[config.mk]
export PLATFORM = ihp-sg13g2
export DESIGN_NAME = vga_sync_gen
export DESIGN_NICKNAME = d
export VERILOG_FILES = /design/src/rtl/vga_timing_pkg.sv /design/src/rtl/clk_en_div.sv /design/src/rtl/vga_sync_gen.sv
export SDC_FILE = /design/constraint.sdc
export NUM_CORES = 1
export LEC_CHECK = 0
export BUFFER_PORTS_ARGS = -buffer_cell sg13g2_buf_2
export CAP_MARGIN = 20
export CORE_MARGIN = 24
export CORE_UTILIZATION = 55
export CTS_CLUSTER_SIZE = 6
export DETAILED_ROUTE_END_ITERATION = 8
export HOLD_SLACK_MARGIN = 0.06
export PLACE_DENSITY = 0.85
export SYNTH_ARGS = -nofsm -noshare
export SYNTH_HDL_FRONTEND = slang
export SYNTH_SLANG_ARGS = --single-unit
[constraint.sdc]
create_clock -name clk -period 2.4 [get_ports clk]
set_input_delay 0.72 -clock clk [delete_from_list [all_inputs] [get_ports clk]]
set_output_delay 0.72 -clock clk [all_outputs]
set_load 0.03 [all_outputs]
[src/rtl/vga_timing_pkg.sv]
// Shared VGA timing constants, counter type and helpers.
// Imported by the sync generator and the downstream pixel stages.
package vga_timing_pkg;

  localparam int CW = 11;

  localparam int CLK_DIV_DFLT = 4;

  localparam int H_PIXELS = 800;
  localparam int H_SP     = 96;
  localparam int H_BP     = 144;
  localparam int H_FP     = 784;

  localparam int V_LINES  = 521;
  localparam int V_SP     = 2;
  localparam int V_BP     = 31;
  localparam int V_FP     = 511;

  typedef logic [CW-1:0] cnt_t;

  typedef struct packed {
    cnt_t hc;
    cnt_t vc;
    logic vidon;
  } pix_pos_t;

  // Half-open window test: lo <= v < hi, unsigned.
  function automatic logic in_span(
    input cnt_t v,
    input cnt_t lo,
    input cnt_t hi
  );
    return (v >= lo) && (v < hi);
  endfunction

endpackage

[src/rtl/clk_en_div.sv]
// Pixel clock-enable divider.
// Counts 0..DIV-1 and flags the last count as a one-clk tick.
module clk_en_div #(
  parameter int DIV = 4
) (
  input  logic clk,
  input  logic clr_n,
  output logic tick
);

  localparam int W = (DIV > 1) ? $clog2(DIV) : 1;
  localparam logic [W-1:0] LAST = W'(DIV - 1);

  logic [W-1:0] cnt;

  // Free-running modulo-DIV counter.
  always_ff @(posedge clk or negedge clr_n) begin
    if (!clr_n) begin
      cnt <= '0;
    end else if (cnt == LAST) begin
      cnt <= '0;
    end else begin
      cnt <= cnt + 1'b1;
    end
  end

  // Gating with clr_n keeps tick low in reset even when DIV is 1.
  assign tick = clr_n & (cnt == LAST);

endmodule

[src/rtl/vga_sync_gen.sv]
// VGA sync generator: pixel/line counters, syncs and visible window.
// All outputs except frame_start decode straight from the counters.
module vga_sync_gen
  import vga_timing_pkg::*;
#(
  parameter int CLK_DIV = CLK_DIV_DFLT,
  parameter int HPIXELS = H_PIXELS,
  parameter int VLINES  = V_LINES,
  parameter int HSP     = H_SP,
  parameter int HBP     = H_BP,
  parameter int HFP     = H_FP,
  parameter int VSP     = V_SP,
  parameter int VBP     = V_BP,
  parameter int VFP     = V_FP
) (
  input  logic          clk,
  input  logic          clr_n,
  output logic          hsync,
  output logic          vsync,
  output logic [CW-1:0] hc,
  output logic [CW-1:0] vc,
  output logic          vidon,
  output logic          pix_tick,
  output logic          frame_start
);

  localparam cnt_t HMAX  = cnt_t'(HPIXELS - 1);
  localparam cnt_t VMAX  = cnt_t'(VLINES - 1);
  localparam cnt_t HSP_C = cnt_t'(HSP);
  localparam cnt_t HBP_C = cnt_t'(HBP);
  localparam cnt_t HFP_C = cnt_t'(HFP);
  localparam cnt_t VSP_C = cnt_t'(VSP);
  localparam cnt_t VBP_C = cnt_t'(VBP);
  localparam cnt_t VFP_C = cnt_t'(VFP);

  logic tick;
  logic hwrap;
  logic vwrap;

  clk_en_div #(
    .DIV (CLK_DIV)
  ) u_div (
    .clk   (clk),
    .clr_n (clr_n),
    .tick  (tick)
  );

  assign pix_tick = tick;
  assign hwrap    = (hc == HMAX);
  assign vwrap    = (vc == VMAX);

  // Pixel counter advances once per tick.
  always_ff @(posedge clk or negedge clr_n) begin
    if (!clr_n) begin
      hc <= '0;
    end else if (tick) begin
      hc <= hwrap ? '0 : hc + 1'b1;
    end
  end

  // Line counter advances on the tick where the pixel counter wraps.
  always_ff @(posedge clk or negedge clr_n) begin
    if (!clr_n) begin
      vc <= '0;
    end else if (tick && hwrap) begin
      vc <= vwrap ? '0 : vc + 1'b1;
    end
  end

  // Pulse in the clk after both counters return to the origin.
  always_ff @(posedge clk or negedge clr_n) begin
    if (!clr_n) begin
      frame_start <= 1'b0;
    end else begin
      frame_start <= tick & hwrap & vwrap;
    end
  end

  assign hsync = (hc >= HSP_C);
  assign vsync = (vc >= VSP_C);
  assign vidon = in_span(hc, HBP_C, HFP_C)
               & in_span(vc, VBP_C, VFP_C);

endmodule

# ---- Word-level counts from Yosys, hierarchy flattened
# Index checks and enable logic that the tools add are counted.
dict set report op_classes {
  addsub 3
  n_mul 0
  n_div 0
  n_lt_le_gt_ge 6
  eq_ne 3
  shifts 0
  mux 3
  bitwise_logic 4
  reduce_logical 3
}
# operator count
set op_table {}
lappend op_table {{$add A11 B1 Y11 const B} 2}
lappend op_table {{$eq A11 B10 Y1 const B} 2}
lappend op_table {{$mux W11} 2}
lappend op_table {{$ge A11 B2 Y1 const B} 1}
lappend op_table {{$ge A11 B5 Y1 const B} 1}
lappend op_table {{$ge A11 B7 Y1 const B} 1}
lappend op_table {{$ge A11 B8 Y1 const B} 1}
lappend op_table {{$lt A11 B10 Y1 const B} 1}
lappend op_table {{$lt A11 B9 Y1 const B} 1}
lappend op_table {{$and A1 B1 Y1} 4}
lappend op_table {{$logic_and A1 B1 Y1} 3}
lappend op_table {{$add A2 B1 Y2 const B} 1}
lappend op_table {{$eq A2 B2 Y1 const B} 1}
lappend op_table {{$mux W2} 1}
dict set report totals {
  reg_bits 25
  latch_bits 0
  ram_bits 0
  mem_bits_ro 0
  input_bits 2
  output_inout_bits 27
  memories 0
}

# ---- Longest topological paths before layout
dict set report depth {
  depth_word 4
  depth_mapped 6
  ltp_nobuf 4
}

# ---- Hierarchy
# A second synthesis with hierarchy kept.
dict set report unflattened {
  cells_unflattened 119
  hier_area_um2 2180.9
}
# mod instances cells_per_inst area_per_inst_um2
set modules_own_cells {}
lappend modules_own_cells {vga_sync_gen 1 114 2050.3}
lappend modules_own_cells {clk_en_div 1 5 130.6}

# ---- Worst setup path before layout
# OpenSTA, ideal clock, no wires.
dict set report synth_path {
  path_type {reg-to-output}
  startpoint {register vc[3]}
  endpoint {output port vidon}
  arrival_ns 1.027
  setup_slack_ns 0.653
  stages_incl_launch_ff 5
  n_path_buf 0
  path_cell_list {dfrbpq_1 > and4_1 > nand2_1 > a21oi_1 > and4_1}
}
dict set report synth_between {
  elab_chain_len 3
  word_cells_on_any_way 4
  cone_classes {2 x order compare; 1 x bitwise; 1 x reduce/logical}
}
# element line
set synth_rtl {}
lappend synth_rtl {{from (decl)} vga_sync_gen.sv:21} ;# output logic [CW-1:0] vc,
lappend synth_rtl {{from (signal assigned)} vga_sync_gen.sv:66} ;# vc <= vwrap ? '0 : vc + 1'b1;
lappend synth_rtl {{$ge A11 B5 Y1 / $lt A11 B9 Y1 (equally long branches)} vga_timing_pkg.sv:33} ;# return (v >= lo) && (v < hi);
lappend synth_rtl {{$logic_and A1 B1 Y1 (*)} vga_timing_pkg.sv:33}
lappend synth_rtl {{$and A1 B1 Y1 (*)} vga_sync_gen.sv:82} ;# & in_span(vc, VBP_C, VFP_C);
lappend synth_rtl {{to (decl)} vga_sync_gen.sv:22} ;# output logic vidon,
# Every way passes the cells marked *; elsewhere a longest branch is shown, timed or not.

# ---- Worst setup path in the final report
dict set report layout_path {
  startpoint {register vc[5]}
  endpoint {output port vidon}
}
# The elaborated chain is that of the path after synthesis.

==> summary.txt <==
max-fanout violation count -> 0
post-route ant nets -> 0
Syn. warnings -> 1
peak supply drop -> 2610 µV
fmax -> 0.486 GHz
switching share of total power -> 0.213
largest net degree at the start of global routing -> 9
largest area contributor in the netlist -> dfrbpq_1
Ant. Diodes -> 0
Synth Net Count -> 129
clock power share -> 0.156
Hold Buf Count CTS -> 0
Distinct cells, synth -> 26
most frequent cell after synthesis -> dfrbpq_1
CP Max Fanout -> 7
leak pwr -> 89.3 nW
post-synthesis sequential area ratio -> 0.532
Post-CTS Setup Repair Bufs -> 0
footprint of the multi-input gates -> 1000 µm²
Routed WL -> 4370 µm
Final Wtd Congestion -> 0.528
endpoints failing setup -> 0
GR Util All Layers -> 0.0508
Cell Pwr Density -> 330 nW/µm²
DRT iter0 DRCs -> 77
Skew-Pair Late Insertion Delay -> 220 ps
via count -> 1079
CTS Buf Count -> 5
r2r worst-path depth -> 5
synthesized flop and latch total -> 25
Final min period -> 2060 ps
crit path from -> vc[5]
most area-consuming cells after synthesis -> dfrbpq_1 53%, xnor2_1 6.9%, nand3_1 5.5%
hold crit path type -> reg2reg
Req. time, crit path -> 1680 ps
Synth Cell Area -> 2300 µm²
clock transition at the registers of the reported paths -> 80 ps
DRC errors left -> 0
HP Start -> u_div.cnt[0]
vias per inst -> 6.42
die area -> 12700 µm²
grt ovf -> 0
port buffer count -> 28
Starting Density -> 0.591
Seq pwr share -> 0.722
Tapcells -> 0
Die Span X -> 113 µm
post-CTS sizing -> 0
WP data arrival -> 1340 ps
CTS Root Cell -> buf_2
setup TNS -> 0 ps
Combinational Power Share -> 0.122
average wire per standard cell -> 26.0 µm
fin. max-slew vios -> 0
Slew headroom -> 0.798
Final Power -> 0.000871 W
row count -> 16
worst slew pin tran -> 506 ps
clk buf depth -> 2
Final Skew -> 5.47 ps
Ports -> 29
Fill cells -> 201
Syn Inst Count -> 127
CTS tree -> done
Worst Hold Depth -> 1
vias in the first global route -> 1067
Synth top cells by count -> 25 x dfrbpq_1, 14 x nand3_1, 11 x xnor2_1, 10 x nand2_1, 8 x nand4_1
reg2reg start -> hc[4]
detailed placement HPWL -> 3400 µm
Layout area overhead -> 14.9%
critical path class -> reg2out
drt pass-1 iters -> 4
Yosys top cell area share -> 0.532
Final Cycle Share -> 0.857
Final nets -> 169
Net Sw Power -> 0.000186 W
die height -> 113 µm
Final Hold Vio Count -> 0
Mean Syn Cell Area -> 18.1 µm²
share of layout cells above drive strength 1 -> 0.220
Int Pwr -> 0.000686 W
Core Region -> 3890 µm²
max_cap viols -> 0
clock sinks -> 25
crit end category -> output port
status -> completed
Sequential cell area -> 1220 µm²
initial antenna violation count -> 0
RSZ-0062 raised after global routing -> false
global-route wire length before repair -> 6970 µm
Synth Flop Type -> dfrbpq_1
htree depth -> 2
Worst setup SP type -> register
==> layer usage <==
metal   up-vias  routed length [µm]  track usage
Metal5        -                   0            0
Metal4        0                  99            0
Metal3       28                1930       0.0791
Metal2      502                2340        0.130
Metal1      549                   -            -
==> registers in the layout (all words and copies together) (netlist names) <==
name         count
hc              11
vc              11
frame_start      1
u_div.cnt        2
==> final timing paths <==
path	slack (ps)	to
max	340	vidon
min	300	u_div.cnt[0]
max reg2reg	1070	vc[7]
min reg2reg	300	u_div.cnt[0]
max in group asynchronous	1160	hc[8]
min in group asynchronous	720	u_div.cnt[1]
==> area by class of cell <==
| cell class | count | share of cell area |
|---|---|---|
| Timing Repair Buffer | 37 | 0.121 |
| Sequential cell | 25 | 0.463 |
| Inverter | 7 | 0.0144 |
| Clock inverter | 3 | 0.00618 |
| Multi-Input combinational cell | 91 | 0.378 |
| Clock buffer | 5 | 0.0172 |
==> layout by cell type (no fill, tap or decap) <==
master	Yosys	layout
nor2_2	1	1
or2_1	1	1
xnor2_1	11	11
nor2_1	6	6
and3_1	1	1
buf_2	1	33
mux2_1	2	2
xor2_1	6	6
inv_1	7	10
nand3_1	14	14
dfrbpq_1	25	25
and2_1	2	2
nand2b_1	1	1
nor4_1	3	3
nor3_1	6	6
a21o_1	1	1
and4_1	4	4
buf_1	2	9
nor2b_1	1	1
a21oi_1	4	4
o21ai_1	5	5
nor4_2	3	3
nand2_1	10	10
or3_1	1	1
nand4_1	8	8
==> power groups by stage <==
stage / registers [W] / clock network (W) / logic (W)
2_1_floorplan: 0.000672 / 0 / 0.0000261
3_3_place_gp: 0.000637 / 0 / 0.000107
3_5_place_dp: 0.000641 / 0 / 0.000109
4_1_cts: 0.000630 / 0.000138 / 0.000109
5_1_grt: 0.000633 / 0.000155 / 0.000116
6_report: 0.000630 / 0.000136 / 0.000106
==> metrics by stage <==
stage	cells	hold slack, ps	area (µm²)	worst slack, ps	utilization
after floorplan	127	257	2300	653	-
after global placement	160	269	2580	536	0.664
after detailed placement	160	288	2580	479	0.664
after CTS	168	308	2640	361	0.680
after global routing	168	333	2640	215	0.680
final	168	302	2640	344	0.680
==> logic make-up (layout without fill, tap and decap cells) <==
kind of cell,after synthesis,after routing,share of synthesized area
AO/OA/AOI/OAI,10,10,0.0410
XOR/XNOR,17,17,0.107
buffers and inverters,11,52,0.0331
flip-flops,25,25,0.532
multiplexers,2,2,0.0158
AND/OR/NAND/NOR,62,62,0.271
==> worst max-delay path, stage by stage, from the launching register on <==
cell,delay (ps)
dfrbpq_1,250
nor4_1,460
a21oi_1,160
and4_1,130
buf_2,110
No activity file was read; power rests on OpenSTA's default activity.
